This run uses the IHP SG13G2 PDK with a modified .lib file. The gates' delay, capacitance and power values were changed, so the results differ from those of the original IHP SG13G2. The other PDK files (.lef, .gds, wire RC) are unchanged.

## config.mk

```make
export PLATFORM = ihp-sg13g2
export DESIGN_NAME = branch_resolve_unit
export DESIGN_NICKNAME = d
export VERILOG_FILES = /design/src/rtl/branch_resolve_unit_pkg.sv /design/src/rtl/bru_pred_fifo.sv /design/src/rtl/branch_resolve_unit.sv
export SDC_FILE = /design/constraint.sdc
export NUM_CORES = 1
export LEC_CHECK = 0
export BUFFER_PORTS_ARGS = -buffer_cell sg13g2_buf_2
export CORE_ASPECT_RATIO = 1.25
export CORE_UTILIZATION = 50
export CTS_BUF_LIST = sg13g2_buf_16
export DETAILED_ROUTE_END_ITERATION = 12
export LIB_FILES = /design/modified/sg13g2_stdcell_typ_1p20V_25C.lib
export PLACE_DENSITY = 0.74
export SLEW_MARGIN = 5
export SYNTH_ARGS = -nofsm -noshare
export SYNTH_HDL_FRONTEND = slang
export SYNTH_SLANG_ARGS = --single-unit
```

## constraint.sdc

```tcl
create_clock -name clk -period 2.9 [get_ports clk]
set_input_delay 0.145 -clock clk [delete_from_list [all_inputs] [get_ports clk]]
set_output_delay 0.145 -clock clk [all_outputs]
set_load 0.05 [all_outputs]
```

## src/rtl/branch_resolve_unit_pkg.sv

```systemverilog
// Shared types for the branch resolve unit: in-flight prediction record,
// recovery FSM states and the delay-slot fall-through offset.
package branch_resolve_unit_pkg;

  localparam logic [31:0] DELAY_SLOT_OFS = 32'd8;

  typedef struct packed {
    logic [31:0] pc;
    logic        pred_taken;
    logic [31:0] pred_target;
  } pred_rec_t;

  typedef enum logic {
    RUN     = 1'b0,
    RECOVER = 1'b1
  } bru_state_e;

endpackage

```

## src/rtl/bru_pred_fifo.sv

```systemverilog
// In-flight prediction FIFO. Pointers carry an extra wrap bit so full and
// empty are distinguished without a separate occupancy counter.
module bru_pred_fifo
  import branch_resolve_unit_pkg::*;
#(
  parameter int DEPTH = 4
) (
  input  logic      clk,
  input  logic      reset,
  input  logic      push,
  input  logic      pop,
  input  logic      clear,
  input  pred_rec_t din,
  output logic      full,
  output logic      empty,
  output pred_rec_t head
);

  localparam int AW = $clog2(DEPTH);
  localparam logic [AW:0] PTR_ONE = {{AW{1'b0}}, 1'b1};

  pred_rec_t   mem_r [DEPTH];
  logic [AW:0] wr_ptr_r;
  logic [AW:0] rd_ptr_r;
  logic        do_push_s;
  logic        do_pop_s;

  assign empty = (wr_ptr_r == rd_ptr_r);
  assign full  = (wr_ptr_r[AW] != rd_ptr_r[AW]) &&
                 (wr_ptr_r[AW-1:0] == rd_ptr_r[AW-1:0]);
  assign head  = mem_r[rd_ptr_r[AW-1:0]];

  // A push while full is accepted only when the head leaves in the same cycle.
  assign do_pop_s  = pop & ~empty;
  assign do_push_s = push & (~full | pop);

  // Pointer update; clear dominates push and pop.
  always_ff @(posedge clk) begin
    if (reset || clear) begin
      wr_ptr_r <= '0;
      rd_ptr_r <= '0;
    end else begin
      if (do_push_s) begin
        wr_ptr_r <= wr_ptr_r + PTR_ONE;
      end
      if (do_pop_s) begin
        rd_ptr_r <= rd_ptr_r + PTR_ONE;
      end
    end
  end

  // Record storage.
  always_ff @(posedge clk) begin
    if (do_push_s && !clear) begin
      mem_r[wr_ptr_r[AW-1:0]] <= din;
    end
  end

endmodule

```

## src/rtl/branch_resolve_unit.sv

```systemverilog
// Checks ID-stage predictions against MEM-stage outcomes, trains the
// predictor and issues a fetch redirect plus wrong-path drain on mispredicts.
module branch_resolve_unit
  import branch_resolve_unit_pkg::*;
#(
  parameter int DEPTH       = 4,
  parameter int RECOVER_CYC = 2
) (
  input  logic        clk,
  input  logic        reset,
  input  logic        id_push,
  input  logic [31:0] id_pc,
  input  logic        id_bp_result,
  input  logic [31:0] id_bp_addr,
  input  logic        mem_resolve,
  input  logic [31:0] mem_pc,
  input  logic        mem_taken,
  input  logic [31:0] mem_target,
  output logic        bru_full,
  output logic        upd_valid,
  output logic [31:0] upd_pc,
  output logic        upd_taken,
  output logic        redirect_valid,
  output logic [31:0] redirect_pc,
  output logic [31:0] branch_cnt,
  output logic [31:0] mispred_cnt,
  output logic        err_sticky
);

  localparam int CW = $clog2(RECOVER_CYC + 1);
  localparam logic [CW-1:0] REC_LAST = CW'(RECOVER_CYC - 1);
  localparam logic [CW-1:0] CNT_ONE  = CW'(1);

  bru_state_e  state_r;
  logic [CW-1:0] rec_cnt_r;

  logic        fifo_full_s;
  logic        fifo_empty_s;
  pred_rec_t   head_s;
  pred_rec_t   push_rec_s;
  logic        use_head_s;
  logic        pred_taken_s;
  logic [31:0] pred_target_s;
  logic        mispred_s;
  logic        pc_err_s;
  logic        push_en_s;
  logic        drop_err_s;
  logic [31:0] correct_pc_s;

  bru_pred_fifo #(.DEPTH(DEPTH)) u_fifo (
    .clk   (clk),
    .reset (reset),
    .push  (push_en_s),
    .pop   (use_head_s),
    .clear (mispred_s),
    .din   (push_rec_s),
    .full  (fifo_full_s),
    .empty (fifo_empty_s),
    .head  (head_s)
  );

  assign bru_full = fifo_full_s;

  // Prediction compare; an absent head reads as predicted not-taken to 0.
  always_comb begin
    push_rec_s    = '{pc: id_pc, pred_taken: id_bp_result, pred_target: id_bp_addr};
    use_head_s    = mem_resolve & ~fifo_empty_s & (state_r == RUN);
    pred_taken_s  = 1'b0;
    pred_target_s = 32'd0;
    if (use_head_s) begin
      pred_taken_s  = head_s.pred_taken;
      pred_target_s = head_s.pred_target;
    end else begin
      pred_taken_s  = 1'b0;
      pred_target_s = 32'd0;
    end
    mispred_s    = mem_resolve & ((mem_taken != pred_taken_s) |
                   (mem_taken & pred_taken_s & (mem_target != pred_target_s)));
    pc_err_s     = use_head_s & (head_s.pc != mem_pc);
    push_en_s    = id_push & (state_r == RUN) & ~mispred_s;
    drop_err_s   = push_en_s & fifo_full_s & ~mem_resolve;
    correct_pc_s = mem_taken ? mem_target : (mem_pc + DELAY_SLOT_OFS);
  end

  // Registered training, redirect, counters and sticky error.
  always_ff @(posedge clk) begin
    if (reset) begin
      upd_valid      <= 1'b0;
      upd_pc         <= 32'd0;
      upd_taken      <= 1'b0;
      redirect_valid <= 1'b0;
      redirect_pc    <= 32'd0;
      branch_cnt     <= 32'd0;
      mispred_cnt    <= 32'd0;
      err_sticky     <= 1'b0;
    end else begin
      upd_valid      <= mem_resolve;
      redirect_valid <= mispred_s;
      if (mem_resolve) begin
        upd_pc     <= mem_pc;
        upd_taken  <= mem_taken;
        branch_cnt <= branch_cnt + 32'd1;
      end
      if (mispred_s) begin
        redirect_pc <= correct_pc_s;
        mispred_cnt <= mispred_cnt + 32'd1;
      end
      if (pc_err_s || drop_err_s) begin
        err_sticky <= 1'b1;
      end
    end
  end

  // Recovery FSM: a mispredict (re)starts the wrong-path drain window.
  always_ff @(posedge clk) begin
    if (reset) begin
      state_r   <= RUN;
      rec_cnt_r <= '0;
    end else begin
      case (state_r)
        RUN: begin
          if (mispred_s) begin
            state_r   <= RECOVER;
            rec_cnt_r <= '0;
          end
        end
        RECOVER: begin
          if (mispred_s) begin
            rec_cnt_r <= '0;
          end else if (rec_cnt_r == REC_LAST) begin
            state_r   <= RUN;
            rec_cnt_r <= '0;
          end else begin
            rec_cnt_r <= rec_cnt_r + CNT_ONE;
          end
        end
        default: begin
          state_r   <= RUN;
          rec_cnt_r <= '0;
        end
      endcase
    end
  end

endmodule

```

## ihp-sg13g2_excerpts/config.mk

```make
# Some lines of ihp-sg13g2/config.mk
# The design's config.mk overrides what is set with ?=.
export DONT_USE_CELLS += \
sg13g2_lgcp_1 \
sg13g2_sighold \
sg13g2_slgcp_1 \
sg13g2_dfrbp_2
export CORE_MARGIN ?= 17.5
export PLACE_DENSITY ?= 0.65
export MIN_ROUTING_LAYER    ?= Metal2
export MAX_ROUTING_LAYER    ?= Metal5
```

## ihp-sg13g2_excerpts/tech.lef

```lef
# Some lines of ihp-sg13g2/lef/sg13g2_tech.lef
LAYER Metal1
  TYPE ROUTING ;
  DIRECTION HORIZONTAL ;
  PITCH 0.42 ;
  WIDTH 0.16 ;
END Metal1
LAYER Metal2
  TYPE ROUTING ;
  DIRECTION VERTICAL ;
  PITCH 0.48 ;
  WIDTH 0.20 ;
END Metal2
LAYER Metal3
  TYPE ROUTING ;
  DIRECTION HORIZONTAL ;
  PITCH 0.42 ;
  WIDTH 0.20 ;
END Metal3
LAYER Metal4
  TYPE ROUTING ;
  DIRECTION VERTICAL ;
  PITCH 0.48 ;
  WIDTH 0.20 ;
END Metal4
LAYER Metal5
  TYPE ROUTING ;
  DIRECTION HORIZONTAL ;
  PITCH 0.42 ;
  WIDTH 0.20 ;
END Metal5
# Some lines of ihp-sg13g2/lef/sg13g2_stdcell.lef
SITE CoreSite
  CLASS CORE ;
  SIZE 0.48 BY 3.78 ;
END CoreSite
```

## ihp-sg13g2_excerpts/setRC.tcl

```tcl
# Some lines of ihp-sg13g2/setRC.tcl
# kohm/um and pF/um, for estimates until the routed wires are extracted.
set_layer_rc -layer Metal2 -resistance 2.53519E-03 -capacitance 1.69121E-04
set_layer_rc -layer Metal3 -resistance 1.54329E-03 -capacitance 1.82832E-04
set_layer_rc -layer Metal4 -resistance 6.31424E-04 -capacitance 1.66454E-04
set_layer_rc -layer Metal5 -resistance 6.84051E-04 -capacitance 8.57431E-05
set_wire_rc -signal -resistance 2.07259E-03 -capacitance 1.73072E-04
set_wire_rc -clock -resistance 2.48603E-03 -capacitance 1.44812E-04
```

## ihp-sg13g2_excerpts/modified/cells.lib

```liberty
/* modified .lib (not the original values) */
/* An excerpt, not the whole library; the values are the modified ones that the flow read. It holds,
   for a selection of cell families, the type with the most instances after synthesis of the first
   run. It also covers part of the worst setup path after layout of the first run. Some of that
   path's arcs have their delay table, with only the index points near the path's slews and loads.
   Of an arc's conditions, only those that set its delay on the path are kept. The other tables are
   samples, cut to their first index points. Everything else is left out. */
/* /design/modified/sg13g2_stdcell_typ_1p20V_25C.lib (modified) */
library (sg13g2_stdcell_typ_1p20V_25C) {
  delay_model : table_lookup;
  capacitive_load_unit (1,pf);
  leakage_power_unit : "1pW";
  time_unit : "1ns";
  voltage_unit : "1V";
  nom_voltage : 1.2;
  power_lut_template (POWER_7x7ds1) {
    variable_1 : input_transition_time;
    variable_2 : total_output_net_capacitance;
  }
  lu_table_template (TIMING_DELAY_7x7ds1) {
    variable_1 : input_net_transition;
    variable_2 : total_output_net_capacitance;
  }
  power_lut_template (passive_POWER_7x1ds1) {
    variable_1 : input_transition_time;
  }
  cell (sg13g2_a21oi_1) {
    area : 9.072;
    cell_leakage_power : 235.823;
    pin (Y) {
      direction : "output";
      function : "!((A1*A2)+B1)";
    }
    pin (A1) {
      direction : "input";
      capacitance : 0.0046113;
      rise_capacitance : 0.00456846;
      fall_capacitance : 0.00465414;
    }
    pin (A2) {
      direction : "input";
      capacitance : 0.00466572;
      rise_capacitance : 0.0047366;
      fall_capacitance : 0.00459483;
    }
    pin (B1) {
      direction : "input";
      capacitance : 0.00440378;
      rise_capacitance : 0.00451166;
      fall_capacitance : 0.00429592;
    }
  }
  cell (sg13g2_a221oi_1) {
    area : 14.5152;
    pin (Y) {
      direction : "output";
      function : "!((A1*A2)+(B1*B2)+C1)";
      timing () {
        related_pin : "B1";
        timing_sense : negative_unate;
        timing_type : combinational;
        when : "(A1 * !A2 * B2 * !C1)";
        cell_rise (TIMING_DELAY_7x7ds1) {
          index_1 ("0.0966, 0.174");
          index_2 ("0.001, 0.0234");
          values ( \
            "0.133094, 0.355286", \
            "0.154329, 0.38359" \
          );
        }
      }
    }
    pin (A1) {
      direction : "input";
      capacitance : 0.00453882;
      rise_capacitance : 0.00450011;
      fall_capacitance : 0.00457753;
    }
    pin (A2) {
      direction : "input";
      capacitance : 0.00459378;
      rise_capacitance : 0.00466766;
      fall_capacitance : 0.00451991;
    }
    pin (B1) {
      direction : "input";
      capacitance : 0.00447453;
      rise_capacitance : 0.0044618;
      fall_capacitance : 0.00448726;
    }
    pin (B2) {
      direction : "input";
      capacitance : 0.0046215;
      rise_capacitance : 0.00472043;
      fall_capacitance : 0.00452259;
    }
    pin (C1) {
      direction : "input";
      capacitance : 0.00436953;
      rise_capacitance : 0.00448806;
      fall_capacitance : 0.004251;
    }
  }
  cell (sg13g2_and4_1) {
    area : 14.5152;
    cell_leakage_power : 173.176;
    pin (X) {
      direction : "output";
      function : "(A*B*C*D)";
      timing () {
        related_pin : "A";
        timing_sense : positive_unate;
        timing_type : combinational;
        cell_rise (TIMING_DELAY_7x7ds1) {
          index_1 ("0.0186, 0.0966");
          index_2 ("0.001, 0.0234, 0.039");
          values ( \
            "0.0978534, 0.169119, 0.208307", \
            "0.12372, 0.195575, 0.234694" \
          );
        }
      }
    }
    pin (A) {
      direction : "input";
      capacitance : 0.00343617;
      rise_capacitance : 0.00341678;
      fall_capacitance : 0.00345555;
    }
    pin (B) {
      direction : "input";
      capacitance : 0.0036189;
      rise_capacitance : 0.00366888;
      fall_capacitance : 0.0035689;
    }
    pin (C) {
      direction : "input";
      capacitance : 0.00361223;
      rise_capacitance : 0.00367571;
      fall_capacitance : 0.00354874;
    }
    pin (D) {
      direction : "input";
      capacitance : 0.00362377;
      rise_capacitance : 0.00370094;
      fall_capacitance : 0.00354658;
    }
  }
  cell (sg13g2_buf_1) {
    area : 7.2576;
    cell_leakage_power : 116.936;
    pin (X) {
      direction : "output";
      function : "A";
      internal_power () {
        related_pin : "A";
        rise_power (POWER_7x7ds1) {
          index_1 ("0.0186, 0.0966, 0.174");
          index_2 ("0.001, 0.0234");
          values ( \
            "0.00577156, 0.00618566", \
            "0.00549748, 0.0058369", \
            "0.00553585, 0.00578485" \
          );
        }
      }
    }
    pin (A) {
      direction : "input";
      capacitance : 0.00224076;
      rise_capacitance : 0.0022698;
      fall_capacitance : 0.00221171;
    }
  }
  cell (sg13g2_buf_4) {
    area : 14.5152;
    pin (X) {
      direction : "output";
      function : "A";
      timing () {
        related_pin : "A";
        timing_sense : positive_unate;
        timing_type : combinational;
        cell_rise (TIMING_DELAY_7x7ds1) {
          index_1 ("0.174, 0.3294, 0.6408");
          index_2 ("0.001, 0.0936, 0.156");
          values ( \
            "0.113655, 0.177067, 0.211966", \
            "0.148813, 0.216518, 0.250534", \
            "0.200318, 0.274894, 0.309741" \
          );
        }
      }
    }
    pin (A) {
      direction : "input";
      capacitance : 0.00366513;
      rise_capacitance : 0.00382061;
      fall_capacitance : 0.00350966;
    }
  }
  cell (sg13g2_dfrbpq_1) {
    area : 48.9888;
    cell_leakage_power : 1138.45;
    pin (Q) {
      direction : "output";
      function : "IQ";
      timing () {
        related_pin : "CLK";
        timing_sense : non_unate;
        timing_type : rising_edge;
        cell_rise (TIMING_DELAY_7x7ds1) {
          index_1 ("0.0186, 0.0966, 0.174");
          index_2 ("0.039, 0.0648");
          values ( \
            "0.196005, 0.249189", \
            "0.224319, 0.277238", \
            "0.243217, 0.296127" \
          );
        }
      }
    }
    pin (CLK) {
      direction : "input";
      capacitance : 0.00409913;
      rise_capacitance : 0.00439464;
      fall_capacitance : 0.00375436;
      internal_power () {
        rise_power (passive_POWER_7x1ds1) {
          index_1 ("0.0186, 0.0966");
          values ( \
            "0.0118201, 0.0114067" \
          );
        }
      }
    }
    pin (D) {
      direction : "input";
      capacitance : 0.00210104;
      rise_capacitance : 0.0020861;
      fall_capacitance : 0.00211599;
    }
    pin (RESET_B) {
      direction : "input";
      capacitance : 0.00752826;
      rise_capacitance : 0.00754295;
      fall_capacitance : 0.007516;
    }
    ff (IQ,IQN) {
      clear : "RESET_B'";
      clocked_on : "CLK";
      next_state : "D";
    }
  }
  cell (sg13g2_inv_1) {
    area : 5.4432;
    cell_leakage_power : 80.6441;
    pin (Y) {
      direction : "output";
      function : "!(A)";
      timing () {
        related_pin : "A";
        timing_sense : negative_unate;
        timing_type : combinational;
        cell_rise (TIMING_DELAY_7x7ds1) {
          index_1 ("0.0186, 0.0966");
          index_2 ("0.001, 0.0234");
          values ( \
            "0.0164518, 0.0679175", \
            "0.0318667, 0.101903" \
          );
        }
      }
    }
    pin (A) {
      direction : "input";
      capacitance : 0.0040431;
      rise_capacitance : 0.00411607;
      fall_capacitance : 0.00397015;
    }
  }
  cell (sg13g2_mux2_1) {
    area : 18.144;
    cell_leakage_power : 561.653;
    pin (X) {
      direction : "output";
      function : "(!S*A0)+(S*A1)";
      internal_power () {
        related_pin : "S";
        rise_power (POWER_7x7ds1) {
          index_1 ("0.0186, 0.0966");
          index_2 ("0.001, 0.0234");
          values ( \
            "0.00835063, 0.00870078", \
            "0.0082666, 0.00859899" \
          );
        }
      }
    }
    pin (A0) {
      direction : "input";
      capacitance : 0.00394838;
      rise_capacitance : 0.00400867;
      fall_capacitance : 0.00388807;
    }
    pin (A1) {
      direction : "input";
      capacitance : 0.00409615;
      rise_capacitance : 0.0041562;
      fall_capacitance : 0.00403609;
    }
    pin (S) {
      direction : "input";
      capacitance : 0.00717144;
      rise_capacitance : 0.00723716;
      fall_capacitance : 0.00710572;
    }
  }
  cell (sg13g2_mux4_1) {
    area : 38.1024;
    pin (X) {
      direction : "output";
      function : "(A0*(!S0*!S1))+(A1*(S0*!S1))+(A2*(!S0*S1))+(A3*(S0*S1))";
      timing () {
        related_pin : "S0";
        timing_sense : negative_unate;
        timing_type : combinational;
        when : "(A2 * !A3 * S1)";
        cell_fall (TIMING_DELAY_7x7ds1) {
          index_1 ("0.3294, 0.6408");
          index_2 ("0.001, 0.0234, 0.039");
          values ( \
            "0.350281, 0.445299, 0.492185", \
            "0.415795, 0.51113, 0.55786" \
          );
        }
      }
    }
    pin (A0) {
      direction : "input";
      capacitance : 0.00395101;
      rise_capacitance : 0.00401275;
      fall_capacitance : 0.00388927;
    }
    pin (A1) {
      direction : "input";
      capacitance : 0.00391883;
      rise_capacitance : 0.00397678;
      fall_capacitance : 0.00386089;
    }
    pin (A2) {
      direction : "input";
      capacitance : 0.00394909;
      rise_capacitance : 0.00400838;
      fall_capacitance : 0.00388981;
    }
    pin (A3) {
      direction : "input";
      capacitance : 0.00403679;
      rise_capacitance : 0.00409441;
      fall_capacitance : 0.00397915;
    }
    pin (S0) {
      direction : "input";
      capacitance : 0.0117133;
      rise_capacitance : 0.0139595;
      fall_capacitance : 0.009467;
    }
    pin (S1) {
      direction : "input";
      capacitance : 0.00712563;
      rise_capacitance : 0.00720409;
      fall_capacitance : 0.00704718;
    }
  }
  cell (sg13g2_nand2_1) {
    area : 7.2576;
    cell_leakage_power : 132.43;
    pin (Y) {
      direction : "output";
      function : "!(A*B)";
      timing () {
        related_pin : "A";
        timing_sense : negative_unate;
        timing_type : combinational;
        cell_fall (TIMING_DELAY_7x7ds1) {
          index_1 ("0.174, 0.3294, 0.6408");
          index_2 ("0.001, 0.0234");
          values ( \
            "0.0684036, 0.209246", \
            "0.0866674, 0.267441", \
            "0.112568, 0.353314" \
          );
        }
      }
    }
    pin (A) {
      direction : "input";
      capacitance : 0.00409802;
      rise_capacitance : 0.00415725;
      fall_capacitance : 0.00403879;
    }
    pin (B) {
      direction : "input";
      capacitance : 0.00422893;
      rise_capacitance : 0.00439636;
      fall_capacitance : 0.00406148;
    }
  }
  cell (sg13g2_nor2_1) {
    area : 7.2576;
    cell_leakage_power : 150.921;
    pin (Y) {
      direction : "output";
      function : "!(A+B)";
    }
    pin (A) {
      direction : "input";
      capacitance : 0.0040137;
      rise_capacitance : 0.00397608;
      fall_capacitance : 0.00405132;
    }
    pin (B) {
      direction : "input";
      capacitance : 0.00385316;
      rise_capacitance : 0.00395046;
      fall_capacitance : 0.00375585;
    }
  }
  cell (sg13g2_nor4_1) {
    area : 10.8864;
    pin (Y) {
      direction : "output";
      function : "!(A+B+C+D)";
      timing () {
        related_pin : "A";
        timing_sense : negative_unate;
        timing_type : combinational;
        cell_rise (TIMING_DELAY_7x7ds1) {
          index_1 ("0.0966, 0.174");
          index_2 ("0.001, 0.0234");
          values ( \
            "0.162335, 0.469974", \
            "0.181714, 0.492179" \
          );
        }
      }
    }
    pin (A) {
      direction : "input";
      capacitance : 0.00394251;
      rise_capacitance : 0.00389717;
      fall_capacitance : 0.00398784;
    }
    pin (B) {
      direction : "input";
      capacitance : 0.00396396;
      rise_capacitance : 0.00395191;
      fall_capacitance : 0.003976;
    }
    pin (C) {
      direction : "input";
      capacitance : 0.00392348;
      rise_capacitance : 0.00394174;
      fall_capacitance : 0.00390519;
    }
    pin (D) {
      direction : "input";
      capacitance : 0.00373902;
      rise_capacitance : 0.00386029;
      fall_capacitance : 0.00361776;
    }
  }
  cell (sg13g2_o21ai_1) {
    area : 9.072;
    cell_leakage_power : 135.505;
    pin (Y) {
      direction : "output";
      function : "!((A1+A2)*B1)";
      timing () {
        related_pin : "A1";
        timing_sense : negative_unate;
        timing_type : combinational;
        cell_rise (TIMING_DELAY_7x7ds1) {
          index_1 ("0.0186, 0.0966, 0.174");
          index_2 ("0.001, 0.0234");
          values ( \
            "0.0848887, 0.284006", \
            "0.121092, 0.325161", \
            "0.144633, 0.360382" \
          );
        }
      }
    }
    pin (A1) {
      direction : "input";
      capacitance : 0.00364127;
      rise_capacitance : 0.00374131;
      fall_capacitance : 0.00354123;
    }
    pin (A2) {
      direction : "input";
      capacitance : 0.00360785;
      rise_capacitance : 0.00380974;
      fall_capacitance : 0.00340595;
    }
    pin (B1) {
      direction : "input";
      capacitance : 0.0034664;
      rise_capacitance : 0.00356359;
      fall_capacitance : 0.00336921;
    }
  }
  cell (sg13g2_or2_1) {
    area : 9.072;
    cell_leakage_power : 136.725;
    pin (X) {
      direction : "output";
      function : "(A+B)";
      timing () {
        related_pin : "A";
        timing_sense : positive_unate;
        timing_type : combinational;
        cell_rise (TIMING_DELAY_7x7ds1) {
          index_1 ("0.0186, 0.0966");
          index_2 ("0.001, 0.0234");
          values ( \
            "0.045657, 0.0990962", \
            "0.0757596, 0.129623" \
          );
        }
      }
    }
    pin (A) {
      direction : "input";
      capacitance : 0.0025675;
      rise_capacitance : 0.00255767;
      fall_capacitance : 0.00257732;
    }
    pin (B) {
      direction : "input";
      capacitance : 0.002389;
      rise_capacitance : 0.00244292;
      fall_capacitance : 0.00233508;
    }
  }
  cell (sg13g2_tiehi) {
    area : 7.2576;
    cell_leakage_power : 74.3246;
    pin (L_HI) {
      direction : "output";
      function : "1";
    }
  }
  cell (sg13g2_xnor2_1) {
    area : 14.5152;
    cell_leakage_power : 200.61;
    pin (Y) {
      direction : "output";
      function : "!(A^B)";
      timing () {
        related_pin : "B";
        timing_sense : non_unate;
        timing_type : combinational;
        cell_rise (TIMING_DELAY_7x7ds1) {
          index_1 ("0.0186, 0.0966");
          index_2 ("0.001, 0.0234, 0.039");
          values ( \
            "0.0480828, 0.183814, 0.275638", \
            "0.0769479, 0.220547, 0.312667" \
          );
        }
      }
    }
    pin (A) {
      direction : "input";
      capacitance : 0.00550935;
      rise_capacitance : 0.00554188;
      fall_capacitance : 0.00547683;
    }
    pin (B) {
      direction : "input";
      capacitance : 0.00498654;
      rise_capacitance : 0.00500742;
      fall_capacitance : 0.00496567;
    }
  }
}
```

The following results are with the modified .lib, not the original.
# [The excerpt's cells in the synthesized netlist of the first run]
[synth_cells_by_type] lib_cell="dfrbpq_1" n=403 area_um2=19742.5
[synth_cells_by_type] lib_cell="mux2_1" n=314 area_um2=5697.2
[synth_cells_by_type] lib_cell="buf_1" n=184 area_um2=1335.4
[synth_cells_by_type] lib_cell="nand2_1" n=97 area_um2=704.0
[synth_cells_by_type] lib_cell="nor2_1" n=93 area_um2=675.0
[synth_cells_by_type] lib_cell="a21oi_1" n=80 area_um2=725.8
[synth_cells_by_type] lib_cell="xnor2_1" n=69 area_um2=1001.5
[synth_cells_by_type] lib_cell="mux4_1" n=64 area_um2=2438.6
[synth_cells_by_type] lib_cell="o21ai_1" n=48 area_um2=435.5
[synth_cells_by_type] lib_cell="inv_1" n=40 area_um2=217.7
[synth_cells_by_type] lib_cell="buf_4" n=18 area_um2=261.3
[synth_cells_by_type] lib_cell="nor4_1" n=18 area_um2=196.0
[synth_cells_by_type] lib_cell="and4_1" n=16 area_um2=232.2
[synth_cells_by_type] lib_cell="or2_1" n=7 area_um2=63.5
[synth_cells_by_type] lib_cell="a221oi_1" n=1 area_um2=14.5
[synth_cells_by_type] lib_cell="tiehi" n=1 area_um2=7.3
[synth_cells_by_type] lib_cell="other types (19)" n=347 area_um2=4009.4
[synth_cells_by_type] lib_cell="total" n=1800 area_um2=37757.3

# [Cell delays on the worst setup path of the routed design of the first run]
# Extracted parasitics: loads include the wires, and delays are computed at the effective capacitance, not at the whole load.
[layout_launch] path_type="register to register" launch_clk_at_ns=0.2159
[layout_path_arcs] lib_cell="dfrbpq_1" arc="CLK->Q" edge_in_out="rise->rise" input_wire_delay_ns=0.0000 in_slew_ns=0.0203 fanout=6 output_load_pF=0.0575 cell_delay_ns=0.2340
[layout_path_arcs] lib_cell="buf_4" arc="A->X" edge_in_out="rise->rise" input_wire_delay_ns=0.0004 in_slew_ns=0.1754 fanout=8 output_load_pF=0.1134 cell_delay_ns=0.1871
[layout_path_arcs] lib_cell="buf_2" arc="A->X" edge_in_out="rise->rise" input_wire_delay_ns=0.0032 in_slew_ns=0.1003 fanout=8 output_load_pF=0.1009 cell_delay_ns=0.1912
[layout_path_arcs] lib_cell="buf_2" arc="A->X" edge_in_out="rise->rise" input_wire_delay_ns=0.0036 in_slew_ns=0.1688 fanout=6 output_load_pF=0.0831 cell_delay_ns=0.1912
[layout_path_arcs] lib_cell="buf_1" arc="A->X" edge_in_out="rise->rise" input_wire_delay_ns=0.0006 in_slew_ns=0.1402 fanout=8 output_load_pF=0.1286 cell_delay_ns=0.3623
[layout_path_arcs] lib_cell="mux4_1" arc="S0->X" edge_in_out="rise->fall" input_wire_delay_ns=0.0010 in_slew_ns=0.4188 fanout=1 output_load_pF=0.0098 cell_delay_ns=0.4063
[layout_path_arcs] lib_cell="xnor2_1" arc="B->Y" edge_in_out="fall->rise" input_wire_delay_ns=0.0002 in_slew_ns=0.0767 fanout=1 output_load_pF=0.0077 cell_delay_ns=0.1117
[layout_path_arcs] lib_cell="nand4_1" arc="A->Y" edge_in_out="rise->fall" input_wire_delay_ns=0.0001 in_slew_ns=0.0991 fanout=1 output_load_pF=0.0062 cell_delay_ns=0.1323
[layout_path_arcs] lib_cell="nor4_1" arc="A->Y" edge_in_out="fall->rise" input_wire_delay_ns=0.0001 in_slew_ns=0.1153 fanout=1 output_load_pF=0.0130 cell_delay_ns=0.3323
[layout_path_arcs] lib_cell="nand2_1" arc="A->Y" edge_in_out="rise->fall" input_wire_delay_ns=0.0002 in_slew_ns=0.3123 fanout=1 output_load_pF=0.0116 cell_delay_ns=0.1682
[layout_path_arcs] lib_cell="a221oi_1" arc="B1->Y" edge_in_out="fall->rise" input_wire_delay_ns=0.0002 in_slew_ns=0.1310 fanout=1 output_load_pF=0.0054 cell_delay_ns=0.1864
[layout_path_arcs] lib_cell="nor2_1" arc="B->Y" edge_in_out="rise->fall" input_wire_delay_ns=0.0000 in_slew_ns=0.1498 fanout=1 output_load_pF=0.0054 cell_delay_ns=0.0794
[layout_capture] arrival_ns=2.8082 required_ns=3.0300 setup_slack_ns=0.2218

The following results are with the modified .lib, not the original.
==> results.py, run 1 <==
metrics = {
    "layout": {
        "final_cell_mix": "403 x dfrbpq_1, 403 x tiehi, 314 x mux2_1",
        "fill_cells": 3605,
        "utilization_pct": 60.5,
        "drive_gt1_share_pct": 15.3,
        "syn2layout_area_growth_pct": 18.8,
        "layout.nets": 2571,
        "n_antenna_cell": 0,
    },
    "routing": {
        "via_per_inst": 5.98,
        "ant_nets": 0,
        "routed_wl_um": 80100,
        "drt_pass1_iterations": 5,
        "vias": 14600,
        "dr.first_iter.drc_count": 862,
        "wire_per_inst_um": 32.8,
        "drc": 0,
    },
    "placement": {
        "port-buffer-count": 266,
        "dp_hpwl_um": 64800,
        "post-place-ws_ns": 0.236,
        "place_congestion": 0.491,
    },
    "global_routing": {
        "grt_max_degree": 9,
        "grt_pass1_vias": 15200,
        "overflow": 0,
        "use_metal4_pct": 0.445,
        "grt.busiest_layer": "Metal2",
        "grtUsagemetal3_pct": 16.2,
        "grt_antenna_before_repair": 0,
        "grt_use_total_pct": 10.7,
        "grt_pass1_wl_um": 117000,
        "metal2_usage_pct": 27.1,
    },
    "cts": {
        "cts_hold_buf": 0,
        "cts-root-buf": "buf_16",
        "clock_latency_ns": 0.22,
        "clk_pin_slew_ns": 0.02,
        "cts_tree": "built",
        "cts_buffer_depth": 3,
        "cts_setup_buffers": 0,
        "htree_levels": 3,
        "cts_resized": 0,
        "numCtsBuffers": 60,
        "clkSinkCount": 403,
    },
    "worst_hold_path": {
        "hold_start": "reset",
        "hold_path_depth": 2,
        "hold_class": "input pin to flop",
    },
    "sta": {
        "hold_viol_final": 0,
        "fin_worst_skew_ns": 0.00732,
        "worstMarginPinSlew_ns": 0.608,
        "post-route-min-period_ns": 2.68,
        "maxSlewHeadroom_pct": 75.7,
        "slew_viol_final": 0,
        "setup_viol": 0,
        "grt_setup_unrepaired": "no",
        "fmax_mhz": 373,
        "setup_tns_ns": 0,
        "drv_fanout": 0,
        "fin_crit_sh_pct": 92.4,
        "finalWorstSetupSlack_ns": 0.222,
    },
    "logic_synthesis": {
        "synth_cell_types": 35,
        "yosysWarnings": 1,
        "syn-cell-area_sq_um": 37800,
        "synth-seq-cells": 403,
        "yosysSeqAreaShare_pct": 52.3,
        "syn_inst": 1800,
        "syn_avg_cell_area_sq_um": 21.0,
    },
    "floorplan": {
        "die_area_sq_um": 96100,
        "core_area_sq_um": 74200,
        "n_tap_cell": 0,
        "fp.dieW_um": 281,
        "start_util_pct": 50.9,
        "rows": 80,
        "ios": 267,
        "die_y_um": 342,
    },
    "critical_path": {
        "worst_path_most_repeated_cell": "buf_2",
        "cp_cell_sequence": "buf_4 -> buf_2 -> buf_2 -> buf_1 -> mux4_1 -> xnor2_1 -> nand4_1 -> nor4_1 -> nand2_1 -> a221oi_1 -> nor2_1",
        "ff2ff_path_depth": 11,
        "crit_slowest_cell": "mux4_1",
        "arrival_ns": 2.81,
        "cp_max_fo": 8,
        "start_kind": "flop",
        "worst_ep_required_time_ns": 3.03,
        "cp-end-kind": "flop",
        "crit_type": "flop to flop",
        "cpPeakStageDelay_ns": 0.41,
    },
    "power_and_ir_drop": {
        "p_leak_nw": 3020,
        "p_per_area_nw_per_um2": 397,
        "vdd_drop_max_mv": 6.99,
    },
    "flow_run": {
        "maxCapViolations": 0,
    },
    "status": {
        "outcome": "finished, final reports clean",
    },
}
[power breakdown]
| part | switching (W) | internal (W) | total (W) |
|---|---|---|---|
| Clock | 0.00194 | 0.00335 | 0.00530 |
| Sequential | 0.000555 | 0.00979 | 0.0103 |
| Combinational | 0.00108 | 0.00109 | 0.00217 |
| Total | 0.00358 | 0.0142 | 0.0178 |
[stage by stage]
step           total power [W]  hold slack [ns]  cell area, sq um  std cells
2_1_floorplan           0.0119            0.205             40700       2202
3_3_place_gp            0.0124            0.215             41900       2375
3_5_place_dp            0.0125            0.230             41900       2375
4_1_cts                 0.0178           0.0498             44900       2441
5_1_grt                 0.0183           0.0627             44900       2441
6_report                0.0178           0.0887             44900       2441
[synth_stat cells]
library cell / n / area (sq um)
nor2_2: 1 / 10.9
o21ai_1: 48 / 435
nand4_1: 36 / 392
nand2b_1: 43 / 390
xor2_1: 37 / 537
mux4_1: 64 / 2440
and2_1: 11 / 99.8
and3_1: 3 / 38.1
tiehi: 1 / 7.26
and4_1: 16 / 232
buf_8: 31 / 731
nor2_1: 93 / 675
or3_1: 2 / 25.4
or2_1: 7 / 63.5
inv_1: 40 / 218
nand3b_1: 4 / 50.8
mux2_1: 314 / 5700
buf_4: 18 / 261
nor3_2: 2 / 32.7
xnor2_1: 69 / 1000
nor2b_1: 54 / 490
a221oi_1: 1 / 14.5
nor4_1: 18 / 196
buf_2: 19 / 172
nand3_1: 45 / 408
a22oi_1: 10 / 108
buf_1: 184 / 1340
nand2_1: 97 / 704
nor4_2: 1 / 21.8
buf_16: 1 / 45.4
nor3_1: 42 / 381
and4_2: 1 / 16.3
dfrbpq_1: 403 / 19700
or4_1: 4 / 58.1
a21oi_1: 80 / 726
[final timing paths]
check / slack (ns) / endpoint
max: 0.22 / err_sticky
min: 0.09 / redirect_pc[24]
max reg2reg: 0.22 / err_sticky
min reg2reg: 0.24 / rec_cnt_r[1]
[cell type report]
type	instances	area [sq um]	area share [%]
Tie cell	403	2920	6.52
Timing Repair Buffer	426	3730	8.32
Multi-Input combinational cell	1103	15200	34.0
Inverter	40	218	0.485
Sequential cell	403	19700	44.0
Clock buffer	66	2990	6.67
[flip-flops by register name, summed over array words and instances (netlist names), named ones only]
signal / cells
upd_pc: 32
redirect_valid: 1
upd_taken: 1
mispred_cnt: 32
branch_cnt: 32
state_r: 1
rec_cnt_r: 2
u_fifo.mem_r: 260
err_sticky: 1
redirect_pc: 32
u_fifo.wr_ptr_r: 3
u_fifo.rd_ptr_r: 3
upd_valid: 1
[per-layer routing]
metal	routed length (um)	up-vias	share of wire, %
Metal5	0	-	0
Metal4	3880	0	4.8
Metal3	34300	414	43
Metal2	41900	6760	52
Metal1	-	7432	-
[critical path, delay by kind of cell, from the launching register on]
| family | cells | cell delay, ns |
|---|---|---|
| xor+xnor | 1 | 0.11 |
| mux | 1 | 0.41 |
| compound gates | 1 | 0.19 |
| simple gates | 4 | 0.71 |
| buf+inv | 4 | 0.93 |
| flops | 1 | 0.23 |
[logic make-up after synthesis]
family                    Yosys count  synth area share, %
xor gates and xnor gates          106                 4.08
buffers and inverters             293                 7.32
other                               1               0.0192
DFF                               403                 52.3
muxes                             378                 21.5
AOI/OAI and AO/OA                 139                 3.40
and+or+nand+nor                   480                 11.4
No activity file was read; power rests on OpenSTA's default activity.
==> inputs of run 2 (changes only) <==
--- a/config.mk
+++ b/config.mk
@@ -5,6 +5,7 @@
 export SDC_FILE = /design/constraint.sdc
 export NUM_CORES = 1
 export LEC_CHECK = 0
+export ABC_AREA = 1
 export BUFFER_PORTS_ARGS = -buffer_cell sg13g2_buf_2
 export CORE_ASPECT_RATIO = 1.25
 export CORE_UTILIZATION = 50
The following results are with the modified .lib, not the original.
==> results.py, run 2 <==
metrics = {
    "worst_hold_path": {
        "hold_class": "input pin to flop",
        "hold_path_end": "mispred_cnt[2]",
        "hold_path_depth": 2,
        "hold_start": "reset",
    },
    "layout": {
        "final_common_cell": "nand2_1",
        "largest_reg_flops": 260,
        "syn2layout_area_growth_pct": 23.1,
        "finalNonFillerCells": 3294,
        "layout.nets": 3424,
        "final_cell_mix": "447 x nand2_1, 416 x o21ai_1, 403 x tiehi",
        "n_antenna_cell": 0,
        "fin_area_sq_um": 45800,
        "drive_gt1_share_pct": 13.2,
    },
    "cts": {
        "clkSinkCount": 403,
        "cts-root-buf": "buf_16",
        "htree_levels": 3,
        "numCtsBuffers": 60,
        "cts_tree": "built",
        "clock_latency_ns": 0.22,
        "clk_pin_slew_ns": 0.02,
        "cts_buffer_depth": 3,
    },
    "critical_path": {
        "crit_type": "flop to flop",
        "arrival_ns": 2.84,
        "r2r-end": "u_fifo.mem_r[1][27]",
        "worst_ep_required_time_ns": 3.01,
        "cp_max_fo": 8,
        "cp_cell_sequence": "xnor2_1 -> nand3_1 -> nand2_1 -> buf_2 -> a21o_1 -> nor2_1 -> nor4_1 -> nand2_1 -> or4_1 -> nor2_1 -> nor2b_1 -> inv_2 -> and3_1 -> nand2_2 -> nor3_2 -> buf_4 -> buf_2 -> buf_4 -> buf_2 -> nand2_1 -> o21ai_1",
        "cp-end-kind": "flop",
        "ff2ff_path_depth": 21,
        "crit_slowest_cell": "nor4_1",
        "start_kind": "flop",
        "cp_top_family": "simple AND/OR/NAND/NOR gates",
        "reg2reg_from": "u_fifo.wr_ptr_r[1]",
        "cpPeakStageDelay_ns": 0.22,
        "crit_buf_inv": 6,
        "rrSetupSlack_ns": 0.17,
    },
    "routing": {
        "routed_wl_um": 87400,
        "vias": 18800,
        "wire_per_inst_um": 26.5,
        "ant_nets": 0,
        "drc": 0,
        "drt_pass1_iterations": 7,
        "dr.first_iter.drc_count": 1481,
        "via_per_inst": 5.70,
    },
    "logic_synthesis": {
        "syn_inst": 2535,
        "yosysWarnings": 1,
        "yosys.area.top_type": "dfrbpq_1",
        "ys.flop_type": "dfrbpq_1",
        "yosysSeqAreaShare_pct": 53.1,
        "synth_most_common_cell": "nand2_1",
        "synthTopCellsByCount": "448 x nand2_1, 416 x o21ai_1, 403 x dfrbpq_1",
        "synth_cell_types": 33,
        "synth-seq-cells": 403,
        "syn-cell-area_sq_um": 37200,
        "synth_top_area_share_pct": 53.1,
        "synth_area_leaders": "dfrbpq_1 53%, o21ai_1 10%, nand2_1 8.7%, inv_1 5.8%, a21oi_1 5.3%",
        "syn_avg_cell_area_sq_um": 14.7,
    },
    "placement": {
        "port-buffer-count": 266,
        "placed_cell_area_sq_um": 42700,
        "place_congestion": 0.541,
        "dp_hpwl_um": 71200,
        "placedCellCount": 3222,
    },
    "status": {
        "outcome": "finished, final reports clean",
    },
    "floorplan": {
        "rows": 80,
        "fp.dieW_um": 279,
        "die_area_sq_um": 94800,
        "ios": 267,
        "start_util_pct": 50.5,
        "die_y_um": 340,
        "n_tap_cell": 0,
        "core_area_sq_um": 73600,
    },
    "global_routing": {
        "grt_pass1_vias": 17900,
        "grt_use_total_pct": 11.8,
        "overflow": 0,
        "grt_max_degree": 9,
        "grt_antenna_before_repair": 0,
        "grt_pass1_wl_um": 130000,
    },
    "sta": {
        "setup_viol": 0,
        "fin_crit_sh_pct": 94.0,
        "fmax_mhz": 367,
        "slew_viol_final": 0,
        "drv_fanout": 0,
        "maxSlewHeadroom_pct": 82.6,
        "post-route-min-period_ns": 2.73,
        "fin_worst_skew_ns": 0.00416,
        "worstMarginPinSlew_ns": 0.437,
        "grt_setup_unrepaired": "no",
        "hold_viol_final": 0,
    },
    "power_and_ir_drop": {
        "p_leak_nw": 2720,
        "p_per_area_nw_per_um2": 376,
        "vdd_drop_max_mv": 16.3,
    },
    "flow_run": {
        "maxCapViolations": 0,
    },
}
[run 2: cell type report]
class / count / area (sq um)
Fill cell: 3879 / 27800
Sequential cell: 403 / 19700
Multi-Input combinational cell: 1505 / 13500
Timing Repair Buffer: 517 / 4480
Clock buffer: 66 / 2990
Tie cell: 403 / 2920
Inverter: 400 / 2180
[run 2: logic make-up after synthesis]
family,Yosys count,synth area share (%)
and+or+nand+nor,738,15.9
buffers and inverters,626,10.8
other,1,0.0195
xor gates and xnor gates,73,2.85
AOI/OAI and AO/OA,694,17.3
DFF,403,53.1
[run 2: worst register-to-register path: cells and delay by family, from the launching register on]
| kind | cells | stage delay, ns |
|---|---|---|
| AND/OR/NAND/NOR | 12 | 1.44 |
| buffers and inverters | 6 | 0.59 |
| AO/OA/AOI/OAI | 2 | 0.25 |
| flip-flops | 1 | 0.19 |
| XOR/XNOR | 1 | 0.14 |
[run 2: power breakdown]
| part | switching, W | internal [W] | total [W] |
|---|---|---|---|
| clock | 0.00194 | 0.00335 | 0.00530 |
| combinational | 0.00147 | 0.000662 | 0.00213 |
| sequential | 0.000291 | 0.00952 | 0.00981 |
[run 2: stage by stage]
stage                     hold slack (ns)  util, %  TNS (ns)  setup WS [ns]  total power (W)
after detailed placement            0.231     58.0    -0.369        -0.0918           0.0119
final                              0.0987     62.2         0          0.173           0.0172
after global placement              0.229     58.0   -0.0977        -0.0977           0.0119
after global routing               0.0556     62.2         0        0.00153           0.0177
after CTS                          0.0482     62.1         0         0.0152           0.0172
after floorplan                     0.220        -         0          0.428           0.0113
[run 2: timing repair]
| item | CTS | global route |
|---|---|---|
| gates resized for setup | 6 | 28 |
| setup endpoints to repair | 6 | 214 |
| pin swaps | 1 | 11 |
| setup buffers | 0 | 6 |
| hold buffers | 0 | 0 |
[run 2: how the worst max path moves through the flow]
| stage | start | to | slack, ns | depth (start not counted) |
|---|---|---|---|---|
| 6_report | u_fifo.wr_ptr_r[1] | u_fifo.mem_r[1][27] | 0.17 | 21 |
| 5_1_grt | mem_pc[3] | redirect_pc[31] | 0.002 | 20 |
| 4_1_cts | flop | err_sticky | 0.02 | 18 |
| 3_3_place_gp | flop | err_sticky | -0.1 | 17 |
| 2_1_floorplan | branch_cnt[1] | branch_cnt[30] | 0.43 | 19 |
| 3_5_place_dp | flop | err_sticky | -0.09 | 17 |
[run 2: metal layers]
layer,wire [um],up-vias,global-route usage (%),share of wire [%]
Metal4,6240,16,0.388,7.1
Metal2,47000,8519,31.9,54
Metal1,-,9487,-,-
Metal5,130,-,0,0.15
Metal3,34100,744,16.5,39
